[config.mk]
export PLATFORM = asap7
export DESIGN_NAME = fifo_reader
export DESIGN_NICKNAME = d
export VERILOG_FILES = /design/src/rtl/fifo_reader.sv
export SDC_FILE = /design/constraint.sdc
export NUM_CORES = 1
export LEC_CHECK = 0
export BUFFER_PORTS_ARGS = -buffer_cell BUFx2_ASAP7_75t_R
export CORE_ASPECT_RATIO = 0.6
export CORE_MARGIN = 1.2
export CORE_UTILIZATION = 27
export CORNER = WC
export DETAILED_ROUTE_END_ITERATION = 7
export PLACE_DENSITY = 0.52
export SYNTH_ARGS = -nofsm -noshare
export SYNTH_HDL_FRONTEND = slang
export SYNTH_SLANG_ARGS = --single-unit
export TNS_END_PERCENT = 20
[constraint.sdc]
# times in ps, capacitances in fF
create_clock -name clock -period 400 [get_ports clock]
set_input_delay 20 -clock clock [delete_from_list [all_inputs] [get_ports clock]]
set_output_delay 20 -clock clock [all_outputs]
set_load 5 [all_outputs]
[src/rtl/fifo_reader.sv]
// Read-side master for an 8-bit synchronous FIFO: issues read strobes, captures the
// returned word into a 2-entry skid buffer and presents it on a valid/ready stream.
// Optional macro FIFO_READER_COUNT_EN adds a 16-bit wrapping count of delivered words.
module fifo_reader #(
  parameter int DATA_W = 8
) (
  input  logic              clock,
  input  logic              reset,
  input  logic              enable,
  input  logic              fifo_empty,
  output logic              fifo_read_n,
  input  logic [DATA_W-1:0] fifo_data,
  output logic              m_valid,
  input  logic              m_ready,
  output logic [DATA_W-1:0] m_data,
  output logic              busy
`ifdef FIFO_READER_COUNT_EN
  ,
  output logic [15:0]       rd_count
`endif
);

  typedef enum logic [1:0] {
    ST_IDLE,
    ST_RUN,
    ST_FLUSH
  } state_e;

  state_e            state_q, state_d;
  logic [1:0]        occ_q, occ_d;
  logic              in_flight_q, in_flight_d;
  logic              m_valid_q, m_valid_d;
  logic [DATA_W-1:0] head_q, head_d;
  logic [DATA_W-1:0] tail_q, tail_d;

  logic              pop;
  logic [2:0]        pending;
  logic              read_ok;

  assign pop = m_valid_q & m_ready;

  // Words that will occupy the buffer after this edge if no new read is issued.
  assign pending = {1'b0, occ_q} + {2'b00, in_flight_q} - {2'b00, pop};
  assign read_ok = reset & (state_q == ST_RUN) & enable & ~fifo_empty & (pending < 3'd2);

  assign fifo_read_n = ~read_ok;
  assign in_flight_d = read_ok;

  // NOTE: every always_comb output gets a default first, so no path leaves it unassigned
  // and no latch is inferred.
  always_comb begin
    head_d = head_q;
    tail_d = tail_q;
    occ_d  = occ_q;
    unique case ({in_flight_q, pop})
      2'b10: begin
        if (occ_q == 2'd0) head_d = fifo_data;
        else               tail_d = fifo_data;
        occ_d = occ_q + 2'd1;
      end
      2'b01: begin
        head_d = tail_q;
        occ_d  = occ_q - 2'd1;
      end
      2'b11: begin
        if (occ_q == 2'd2) begin
          head_d = tail_q;
          tail_d = fifo_data;
        end else begin
          head_d = fifo_data;
        end
      end
      default: ;
    endcase
    m_valid_d = (occ_d != 2'd0);
  end

  always_comb begin
    state_d = state_q;
    unique case (state_q)
      ST_IDLE: begin
        if (enable) state_d = ST_RUN;
      end
      ST_RUN: begin
        if (!enable) state_d = ((occ_q != 2'd0) || in_flight_q) ? ST_FLUSH : ST_IDLE;
      end
      ST_FLUSH: begin
        if (enable)                                  state_d = ST_RUN;
        else if ((occ_q == 2'd0) && !in_flight_q)    state_d = ST_IDLE;
      end
      default: state_d = ST_IDLE;
    endcase
  end

  // NOTE: sequential state uses non-blocking assignments so every register samples
  // pre-edge values regardless of statement order.
  always_ff @(posedge clock or negedge reset) begin
    if (!reset) begin
      state_q     <= ST_IDLE;
      occ_q       <= 2'd0;
      in_flight_q <= 1'b0;
      m_valid_q   <= 1'b0;
      // NOTE: the two buffer entries are reset as well, since the head drives m_data
      // and must read 0 out of reset.
      head_q      <= '0;
      tail_q      <= '0;
    end else begin
      state_q     <= state_d;
      occ_q       <= occ_d;
      in_flight_q <= in_flight_d;
      m_valid_q   <= m_valid_d;
      head_q      <= head_d;
      tail_q      <= tail_d;
    end
  end

  assign m_valid = m_valid_q;
  assign m_data  = head_q;
  assign busy    = (state_q != ST_IDLE);

`ifdef FIFO_READER_COUNT_EN
  logic [15:0] rd_count_q;

  always_ff @(posedge clock or negedge reset) begin
    if (!reset)   rd_count_q <= 16'h0000;
    else if (pop) rd_count_q <= rd_count_q + 16'h0001;
  end

  assign rd_count = rd_count_q;
`endif

endmodule
==> reports/results.ini, run 1 <==
[min_path]
min_to = tail_q[0]
min_path_cells = 3
worstHoldStart = fifo_data[0]
hold_class = in2reg

[clock_network]
clkSlewWorstSetupHoldPaths_ps = 56
clk_latency_ps = 70
clock-sinks = 22
cts_made_buffers = 3
clock_path_buffers = 2
htree_levels = 1
cts_tree = done
cts_root_buf = BUFx2

[die]
die_h_um = 8.45
core_region_area_um2 = 56.6
start_util_pct = 29.1
rows = 21
pin_count = 24
dieArea_um2 = 105
fp.dieW_um = 12.5

[setup_path]
rr_endpoint = tail_q[3]
worstPathRequired_ps = 380
critPathLaunchType = register
r2r_start = in_flight_q
r2r_setup_slack_ps = 13
critPathMaxFanout = 6
critPathKind = reg2out
end_kind = output pin
r2r_cells = 5
cp_data_arrival_time_ps = 371

[routing]
firstDrtPassIters = 2
drt-initial-drc-count = 33
vias = 1241
vias_per_cell = 5.80
wl_per_cell_um = 1.55
drc = 0
drt-total-wl_um = 332
ant_nets = 0

[cells_and_area]
layout-drive-gt1-share_pct = 47.1
mostFrequentLayoutCell = BUFx2
final_nets = 187
syn2layout_area_growth_pct = 31.2
final_cell_mix = BUFx2, INVx1, DFFASRHQNx1, TIEHIx1, NAND2x1
diodes = 0
finalInstanceArea_um2 = 21.6
fin_cells = 214

[synthesis]
synth_cells = 106
ys_seq_area_share_pct = 50.7
synth_area_per_cell_um2 = 0.155
synth_area_um2 = 16.5
yosysWarnings = 1
ys_seq_elements = 22
synth.distinct_cells = 25

[timing]
fmax_mhz = 2560
tightestPinTransition_ps = 146
drv_slew = 0
worst_slew_margin_rel_pct = 54.4
setup_tns_ps = 0
final.setup_skew_ps = 6.63
grt_setup_unrepaired = true
finalHoldViolCount = 0
fin_crit_sh_pct = 97.7
period_minus_slack_ps = 391
setup_viol_count_final = 0

[pwr]
swShare_pct = 37.8
p_int_uw = 155
p_clk_share_pct = 8.3
peakVddDrop_mv = 2.96
switchingPower_uw = 94.2
seqPwrFrac_pct = 39.8
comb_power_share_pct = 51.9
p_leak_nw = 181
p_per_area_nw_per_um2 = 11500

[placement]
place_congestion = 0.509
dp.cells = 190
portBuffers = 23
post_dp_cell_area_um2 = 19.8
dp_hpwl_um = 243

[global_routing]
grt_max_degree = 23
first_global_vias = 1131
grt.overflow.total = 0
grt_pass1_wl_um = 532
grt.total_usage_pct = 4.04

[flow_run]
drv_cap = 0

[run_status]
status = finished clean

==> sequential cells by signal, summed over array words and instances (netlist names) <==
| name | count |
|---|---|
| m_data | 8 |
| tail_q | 8 |
| occ_q | 2 |
| state_q | 2 |
| in_flight_q | 1 |
| m_valid | 1 |
==> worst max-delay path by stage <==
stage,from,to,slack (ps)
CTS,in_flight_q,fifo_read_n,4
floorplan,m_valid,m_valid,59
global placement,occ_q[0],m_data[6],53
global route,in_flight_q,fifo_read_n,-7
detailed placement,in_flight_q,tail_q[3],48
finish,in_flight_q,fifo_read_n,9
==> power by group through the flow <==
stage                     combinational (mW)  clock (mW)  sequential, mW
after global routing                   0.136      0.0227           0.101
after CTS                              0.129      0.0213          0.0994
final                                  0.129      0.0206          0.0992
after global placement                 0.118           0           0.105
after detailed placement               0.119           0           0.105
after floorplan                        0.107           0          0.0986
==> cell families (layout without fill, tap and decap cells) <==
| group | Yosys count | after routing | synth area share, % |
|---|---|---|---|
| DFF | 22 | 22 | 50.7 |
| buffers and inverters | 29 | 74 | 10.7 |
| other | 1 | 22 | 0.266 |
| AOI/OAI and AO/OA | 27 | 27 | 21.2 |
| xor gates and xnor gates | 4 | 4 | 3.90 |
| and+or+nand+nor | 23 | 23 | 13.3 |
==> per-stage QoR <==
step,power (mW),util [%],hold slack (ps),setup WS (ps)
after floorplan,0.206,-,-8.25,58.9
after global placement,0.223,35.0,54.0,53.3
after detailed placement,0.224,35.0,53.9,48.2
after CTS,0.249,37.3,0.889,4.19
after global routing,0.260,38.1,0.109,-7.42
final,0.249,38.1,3.66,9.13
==> Yosys cell counts (all sizes together) <==
cell       number  area share [%]
AND4            1            0.71
OA21            9             5.6
OR3             5             2.7
OAI21           1            0.71
NAND2          10             5.3
OR4             1            0.71
AND2            2             1.1
INV            24             6.6
AOI21           1            0.71
AO31            1             1.4
OA22            1            0.89
AND3            2             1.2
DFFASRHQN      22              51
AO21            5             2.7
XNOR2           4             3.9
TIEHI           1            0.27
BUF             5             4.1
AO222           8             8.5
AND5            1            0.71
NAND3           1            0.97
OA211           1            0.71
==> worst max-delay path, stage by stage (launching register included) <==
cell         delay [ps]
DFFASRHQNx1         130
INVx3                20
OR3x1                49
AO21x1               41
NAND3x1              21
BUFx3                39
==> layout make-up <==
class / instances / area (um2)
Clock buffer: 3 / 0.219
Fill cell: 256 / 35.1
Inverter: 24 / 1.09
Multi-Input combinational cell: 54 / 6.31
Sequential cell: 22 / 8.34
Tap cell: 42 / 1.22
Tie cell: 22 / 0.962
Timing Repair Buffer: 47 / 3.44
==> what timing repair did <==
item / 4_1_cts / 5_1_grt
endpoints found under the hold margin: 40 / 5
setup buffers: 4 / 1
pin swaps: 0 / 2
hold buffers: 11 / 5
gates resized for setup: 1 / 0
setup endpoints to repair: 1 / 4
==> metal layers <==
| metal | up-vias | global-route usage [%] | routed length [um] |
|---|---|---|---|
| M7 | - | 0 | 0 |
| M4 | 19 | 2.00 | 25 |
| M1 | 467 | - | - |
| M5 | 0 | 1.53 | 18 |
| M2 | 700 | 8.59 | 132 |
| M6 | 0 | 0 | 0 |
| M3 | 55 | 7.73 | 156 |
Note: power is estimated with default switching activity, not from simulation.
==> run 2: changes to the inputs <==
--- a/config.mk
+++ b/config.mk
@@ -8,10 +8,10 @@
 export BUFFER_PORTS_ARGS = -buffer_cell BUFx2_ASAP7_75t_R
 export CORE_ASPECT_RATIO = 0.6
 export CORE_MARGIN = 1.2
-export CORE_UTILIZATION = 27
+export CORE_UTILIZATION = 55
 export CORNER = WC
 export DETAILED_ROUTE_END_ITERATION = 7
-export PLACE_DENSITY = 0.52
+export PLACE_DENSITY = 0.86
 export SYNTH_ARGS = -nofsm -noshare
 export SYNTH_HDL_FRONTEND = slang
 export SYNTH_SLANG_ARGS = --single-unit
==> run 2 against run 1 <==
Cell count fell by 6.1%. Clock power barely moved. Critical path depth stayed put. Clock skew grew 0.19 ps. Utilization grew 36 points.
==> reports/results.ini, run 2 (synthesis gave the netlist of run 1 again) <==
[run_status]
status = finished clean  ; unchanged

[timing]
hold-worst-slack_ps = 4.76  ; was 3.66 ps
final.setup_skew_ps = 6.81  ; was 6.63 ps
drv_slew = 0  ; unchanged
worst_slew_margin_rel_pct = 54.4  ; about the same
fmax_mhz = 2580  ; was 2560 MHz
tightestPinTransition_ps = 146  ; about the same
finalHoldViolCount = 0  ; unchanged
fin_crit_sh_pct = 97.0  ; was 97.7%
period_minus_slack_ps = 388  ; was 391 ps
grt_setup_unrepaired = true  ; unchanged
setup_viol_count_final = 0  ; unchanged

[clock_network]
cts_root_buf = BUFx2  ; unchanged
clock-sinks = 22  ; unchanged
clk_latency_ps = 69  ; was 70 ps
cts_tree = done  ; unchanged
clkSlewWorstSetupHoldPaths_ps = 55  ; was 56 ps
clock_path_buffers = 2  ; unchanged
cts_made_buffers = 3  ; unchanged
htree_levels = 1  ; unchanged

[routing]
m4WireLength_um = 36  ; was 25 um
wl_per_cell_um = 1.63  ; was 1.55 um
vias_per_cell = 6.17  ; was 5.80
wl_m3_um = 161  ; was 156 um
vias = 1240  ; was 1241
drt-initial-drc-count = 47  ; was 33
ant_nets = 0  ; unchanged
drt-total-wl_um = 327  ; was 332 um
drc = 0  ; unchanged
drt-m2-wl_um = 113  ; was 132 um
firstDrtPassIters = 4  ; was 2

[cells_and_area]
fillCellCount = 138  ; was 256
mostFrequentLayoutCell = BUFx2  ; unchanged
layout-drive-gt1-share_pct = 46.8  ; was 47.1%
diodes = 0  ; unchanged
final_nets = 186  ; was 187
syn2layout_area_growth_pct = 28.7  ; was 31.2%
final_cell_mix = BUFx2, INVx1, DFFASRHQNx1, TIEHIx1, NAND2x1  ; unchanged
finalInstanceArea_um2 = 21.2  ; was 21.6 um2

[setup_path]
path_cells = BUFx2 > AO21x1 > AO31x2 > NAND2x1 > OA21x2  ; was INVx3 > OR3x1 > AO21x1 > NAND3x1 > BUFx3
end_kind = register  ; was output pin
worstPathRequired_ps = 445  ; was 380 ps
crit_buf_inv = 1  ; was 2
critPathLaunchType = register  ; unchanged
cp_num_cells = 5  ; unchanged
worst_path_largest_cell_delay_ps = 131  ; was 130 ps
cp_top_family = compound AO/OA/AOI/OAI gates  ; was flip-flops
critPathMaxFanout = 16  ; was 6
cp_data_arrival_time_ps = 433  ; was 371 ps
critPathKind = reg2reg  ; was reg2out
slowest_stage = DFFASRHQNx1  ; unchanged
r2r_cells = 5  ; unchanged

[placement]
dp_hpwl_um = 222  ; was 243 um
post_dp_cell_area_um2 = 19.4  ; was 19.8 um2
place_congestion = 0.528  ; was 0.509
portBuffers = 23  ; unchanged

[die]
core_region_area_um2 = 28.4  ; was 56.6 um2
fp.dieW_um = 9.46  ; was 12.5 um
die_h_um = 6.64  ; was 8.45 um
rows = 15  ; was 21
dieArea_um2 = 62.8  ; was 105 um2
start_util_pct = 57.9  ; was 29.1%
pin_count = 24  ; unchanged

[pwr]
comb_power_share_pct = 52.8  ; was 51.9%
p_per_area_nw_per_um2 = 11900  ; was 11500 nW/um2
swShare_pct = 37.7  ; was 37.8%
finalPower_uw = 252  ; was 249 uW
switchingPower_uw = 95.1  ; was 94.2 uW
p_clk_share_pct = 8.0  ; was 8.3%
p_leak_nw = 181  ; about the same
seqPwrFrac_pct = 39.2  ; was 39.8%
p_int_uw = 157  ; was 155 uW
peakVddDrop_mv = 2.48  ; was 2.96 mV

[global_routing]
first_global_vias = 1118  ; was 1131
grt_max_degree = 23  ; unchanged
grt.total_usage_pct = 6.75  ; was 4.04%
grt.overflow.total = 0  ; unchanged
grt_pass1_wl_um = 530  ; was 532 um

[flow_run]
drv_cap = 0  ; unchanged

[min_path]
hold_class = in2reg  ; unchanged
min_path_cells = 3  ; unchanged

[run 2: cell types whose count changed in the layout (fill, tap and decap cells not counted), sizes merged]
| cell | change |
|---|---|
| BUF | -1 |
[run 2: layout make-up]
| type | count | area [um2] | share of cell area [%] |
|---|---|---|---|
| well taps | 30 | 0.875 | 4.13 |
| clock buffers | 3 | 0.219 | 1.03 |
| inverters | 24 | 1.09 | 5.16 |
| repair buffers | 46 | 3.38 | 16.0 |
| multi-input cells | 54 | 6.31 | 29.8 |
| tie cells | 22 | 0.962 | 4.54 |
| flip-flops and latches | 22 | 8.34 | 39.4 |
[run 2: power by group through the flow]
stage | sequential, mW | clock [mW] | combinational, mW
finish | 0.0988 | 0.0203 | 0.133
global route | 0.100 | 0.0222 | 0.140
CTS | 0.0987 | 0.0207 | 0.128
detailed placement | 0.105 | 0 | 0.118
global placement | 0.104 | 0 | 0.116
floorplan | 0.0986 | 0 | 0.107
[run 2: what timing repair did]
item | in CTS | in global routing
pin swaps | 0 | 4
setup endpoints to repair | 1 | 2
hold buffers | 11 | 2
hold endpoints to repair | 40 | 2
setup buffers | 4 | 4
gates resized for setup | 0 | 1
[run 2: worst register-to-register path, stage by stage, from the launching register on]
cell and delay [ps]:
DFFASRHQNx1 131, BUFx2 60, AO21x1 41, AO31x2 66
NAND2x1 32, OA21x2 36
[run 2: worst paths after layout]
| check | startpoint | end | slack [ps] |
|---|---|---|---|
| max in group asynchronous | reset | occ_q[0] | 346 |
| worst max-delay path | in_flight_q | tail_q[0] | 12 |
| worst min-delay path | fifo_data[7] | tail_q[7] | 5 |
| worst max register to register | in_flight_q | tail_q[0] | 12 |
| min in group asynchronous | reset | state_q[0] | 11 |
| worst min register to register | tail_q[6] | tail_q[6] | 103 |
[run 2: per-layer routing]
layer  part of all wire [%]  GRT usage, %
M5                      4.9          2.21
M7                        0             0
M2                       35          15.3
M4                       11          2.75
M3                       49          12.9
M6                        0             0
[run 2: stage by stage]
| stage | utilization [%] | setup TNS (ps) | std cells | setup WS (ps) |
|---|---|---|---|---|
| 2_1_floorplan | - | 0 | 127 | 58.9 |
| 3_3_place_gp | 68.3 | 0 | 177 | 52.9 |
| 3_5_place_dp | 68.3 | 0 | 177 | 43.7 |
| 4_1_cts | 72.9 | 0 | 195 | 3.99 |
| 5_1_grt | 74.5 | -8.91 | 201 | -4.73 |
| 6_report | 74.5 | 0 | 201 | 12.2 |
==> run 3: changes to the inputs <==
--- a/config.mk
+++ b/config.mk
@@ -6,12 +6,12 @@
 export NUM_CORES = 1
 export LEC_CHECK = 0
 export BUFFER_PORTS_ARGS = -buffer_cell BUFx2_ASAP7_75t_R
-export CORE_ASPECT_RATIO = 0.6
+export CORE_ASPECT_RATIO = 1.25
 export CORE_MARGIN = 1.2
-export CORE_UTILIZATION = 55
+export CORE_UTILIZATION = 49
 export CORNER = WC
 export DETAILED_ROUTE_END_ITERATION = 7
-export PLACE_DENSITY = 0.86
+export PLACE_DENSITY = 0.82
 export SYNTH_ARGS = -nofsm -noshare
 export SYNTH_HDL_FRONTEND = slang
 export SYNTH_SLANG_ARGS = --single-unit
==> constraint.sdc (replaced) <==
# times in ps, capacitances in fF
create_clock -name clock -period 350 [get_ports clock]
set_input_delay 17.5 -clock clock [delete_from_list [all_inputs] [get_ports clock]]
set_output_delay 17.5 -clock clock [all_outputs]
set_load 5 [all_outputs]
==> run 3 against run 2 <==
The run now ends with setup timing unresolved. Global-route usage is 0.13 points lower. First-iteration DRC count is 26% higher. Utilization is 1.3 points lower. Clock-buffer cell count is 1 higher. Via count is 7.6% higher. Total power is 20% higher. Worst hold slack worse by 1.9 ps.
==> reports/results.ini, run 3 (synthesis gave the netlist of run 1 again) <==
[min_path]
hold_class = in2reg  ; unchanged
worstHoldStart = fifo_data[1]  ; was fifo_data[7]

[clock_network]
cts_root_buf = BUFx2  ; unchanged
clock_path_buffers = 2  ; unchanged
cts_tree = done  ; unchanged
clock-sinks = 22  ; unchanged
htree_levels = 1  ; unchanged
clk_latency_ps = 71  ; was 69 ps
cts_made_buffers = 3  ; unchanged
clkSlewWorstSetupHoldPaths_ps = 58  ; was 55 ps

[global_routing]
grt.busiest_layer = M2  ; unchanged
use_m3_pct = 13.8  ; was 12.9%
use_m2_pct = 14.3  ; was 15.3%
grt_max_degree = 23  ; unchanged
first_global_vias = 1299  ; was 1118
grt_pass1_wl_um = 589  ; was 530 um
grt.overflow.total = 0  ; unchanged
grtUsagem4_pct = 1.71  ; was 2.75%
grt.total_usage_pct = 6.62  ; was 6.75%

[run_status]
violations = setup timing
status = complete, but fails checks  ; was finished clean

[pwr]
p_clk_share_pct = 10.6  ; was 8.0%
p_leak_nw = 208  ; was 181 nW
p_per_area_nw_per_um2 = 13000  ; was 11900 nW/um2
peakVddDrop_mv = 9.33  ; was 2.48 mV
finalPower_uw = 303  ; was 252 uW
seqPwrFrac_pct = 37.9  ; was 39.2%
p_int_uw = 189  ; was 157 uW
switchingPower_uw = 113  ; was 95.1 uW
comb_power_share_pct = 51.4  ; was 52.8%
swShare_pct = 37.5  ; was 37.7%

[flow_run]
drv_cap = 0  ; unchanged

[die]
start_util_pct = 51.7  ; was 57.9%
fp.dieW_um = 7.58  ; was 9.46 um
dieArea_um2 = 67.3  ; was 62.8 um2
die_h_um = 8.88  ; was 6.64 um
core_region_area_um2 = 31.9  ; was 28.4 um2
rows = 23  ; was 15
pin_count = 24  ; unchanged

[cells_and_area]
fillCellCount = 159  ; was 138
mostFrequentLayoutCell = BUFx2  ; unchanged
syn2layout_area_growth_pct = 41.6  ; was 28.7%
finalCoreUtilization_pct = 73.2  ; was 74.5%
final_cell_mix = BUFx2, INVx1, DFFASRHQNx1, TIEHIx1, NAND2x1  ; unchanged
diodes = 0  ; unchanged
final_nets = 203  ; was 186
layout-drive-gt1-share_pct = 51.9  ; was 46.8%

[timing]
grt_setup_unrepaired = true  ; unchanged
fin_crit_sh_pct = 113
fmax_mhz = 2530
setup_viol_count_final = 2  ; was 0
period_minus_slack_ps = 395
fin_ws_ps = -44.9  ; was 12.2 ps
hold-worst-slack_ps = 2.82  ; was 4.76 ps
worst_slew_margin_rel_pct = 54.6  ; was 54.4%
drv_slew = 0  ; unchanged
tightestPinTransition_ps = 145  ; was 146 ps
final.setup_skew_ps = 6.10  ; was 6.81 ps
finalHoldViolCount = 0  ; unchanged

[setup_path]
end_kind = output pin  ; was register
cp_common_cell = BUFx3
cp_data_arrival_time_ps = 377  ; was 433 ps
startpoint = in_flight_q  ; unchanged
critPathKind = reg2out  ; was reg2reg
critPathMaxFanout = 5  ; was 16
worst_path_largest_cell_delay_ps = 101  ; was 131 ps
worstPathRequired_ps = 333  ; was 445 ps
slowest_stage = DFFASRHQNx1  ; unchanged
critPathLaunchType = register  ; unchanged
r2r_start = m_valid  ; was in_flight_q
path_cells = BUFx3 > INVx3 > OR3x1 > AO21x1 > NAND3x1 > BUFx3  ; was BUFx2 > AO21x1 > AO31x2 > NAND2x1 > OA21x2

[routing]
wl_m3_um = 189  ; was 161 um
firstDrtPassIters = 4  ; unchanged
drt-initial-drc-count = 59  ; was 47
drt-m2-wl_um = 128  ; was 113 um
vias = 1334  ; was 1240
drt-total-wl_um = 362  ; was 327 um
m4WireLength_um = 31  ; was 36 um
drc = 0  ; unchanged
vias_per_cell = 5.68  ; was 6.17
wl_per_cell_um = 1.54  ; was 1.63 um
ant_nets = 0  ; unchanged

[placement]
dp_hpwl_um = 239  ; was 222 um
place_congestion = 0.501  ; was 0.528
portBuffers = 23  ; unchanged

run 3: cell types whose count changed in the layout (fill, tap and decap cells not counted):
cell	before	now
AND2x2	2	1
BUFx8	0	1
AND2x4	0	1
BUFx2	47	61
BUFx3	2	4
AO31x2	1	2
run 3: timing repair:
action	in CTS	in global routing
cloned	0	1
gates resized for setup	3	2
setup endpoints to repair	1	18
hold endpoints to repair	40	4
hold buffers	19	4
pin swaps	5	1
setup buffers	9	1
run 3: per-stage QoR:
step / area [um2] / worst slack, ps / setup TNS (ps) / std cells
5_1_grt: 23.3 / -60.4 / -94.9 / 235
4_1_cts: 22.6 / -40.7 / -49.9 / 229
3_5_place_dp: 20.2 / 19.5 / 0 / 197
6_report: 23.3 / -44.9 / -49.7 / 235
3_3_place_gp: 20.2 / 23.3 / 0 / 197
2_1_floorplan: 17.4 / 8.88 / 0 / 127
run 3: power groups by stage:
stage / clock [mW] / sequential [mW] / combinational, mW
final: 0.0322 / 0.115 / 0.156
after global routing: 0.0341 / 0.117 / 0.163
after CTS: 0.0322 / 0.115 / 0.150
after detailed placement: 0 / 0.118 / 0.140
after global placement: 0 / 0.117 / 0.138
after floorplan: 0 / 0.113 / 0.122
run 3: worst max-delay path: cells and delay by family (launching register included):
family | cells | cell delay, ps
buffers and inverters | 3 | 94
DFF | 1 | 101
and+or+nand+nor | 2 | 68
AOI/OAI and AO/OA | 1 | 41
run 3: final cells by class:
type	count	area [um2]	share of cell area, %
clock buffers	4	0.394	1.69
inverters	24	1.09	4.69
multi-input cells	55	6.60	28.3
flip-flops and latches	22	8.34	35.8
well taps	46	1.34	5.75
tie cells	22	0.962	4.13
repair buffers	62	4.58	19.6
run 3: routing by layer:
layer  share of wire [%]  up-vias
M1                     -      503
M2                    35      727
M3                    52       93
M4                   8.6       11
M5                   3.3        0
M6                     0        0
M7                     0        -
run 3: worst paths after layout:
| path | end | slack, ps | depth (start not counted) |
|---|---|---|---|
| max in group asynchronous | tail_q[5] | 300 | 3 |
| setup reg to reg | occ_q[0] | -5 | 5 |
| setup / recovery | fifo_read_n | -45 | 6 |
| hold / removal | m_data[1] | 3 | 3 |
| min in group asynchronous | m_valid | 10 | 3 |
| hold reg to reg | tail_q[3] | 102 | 2 |
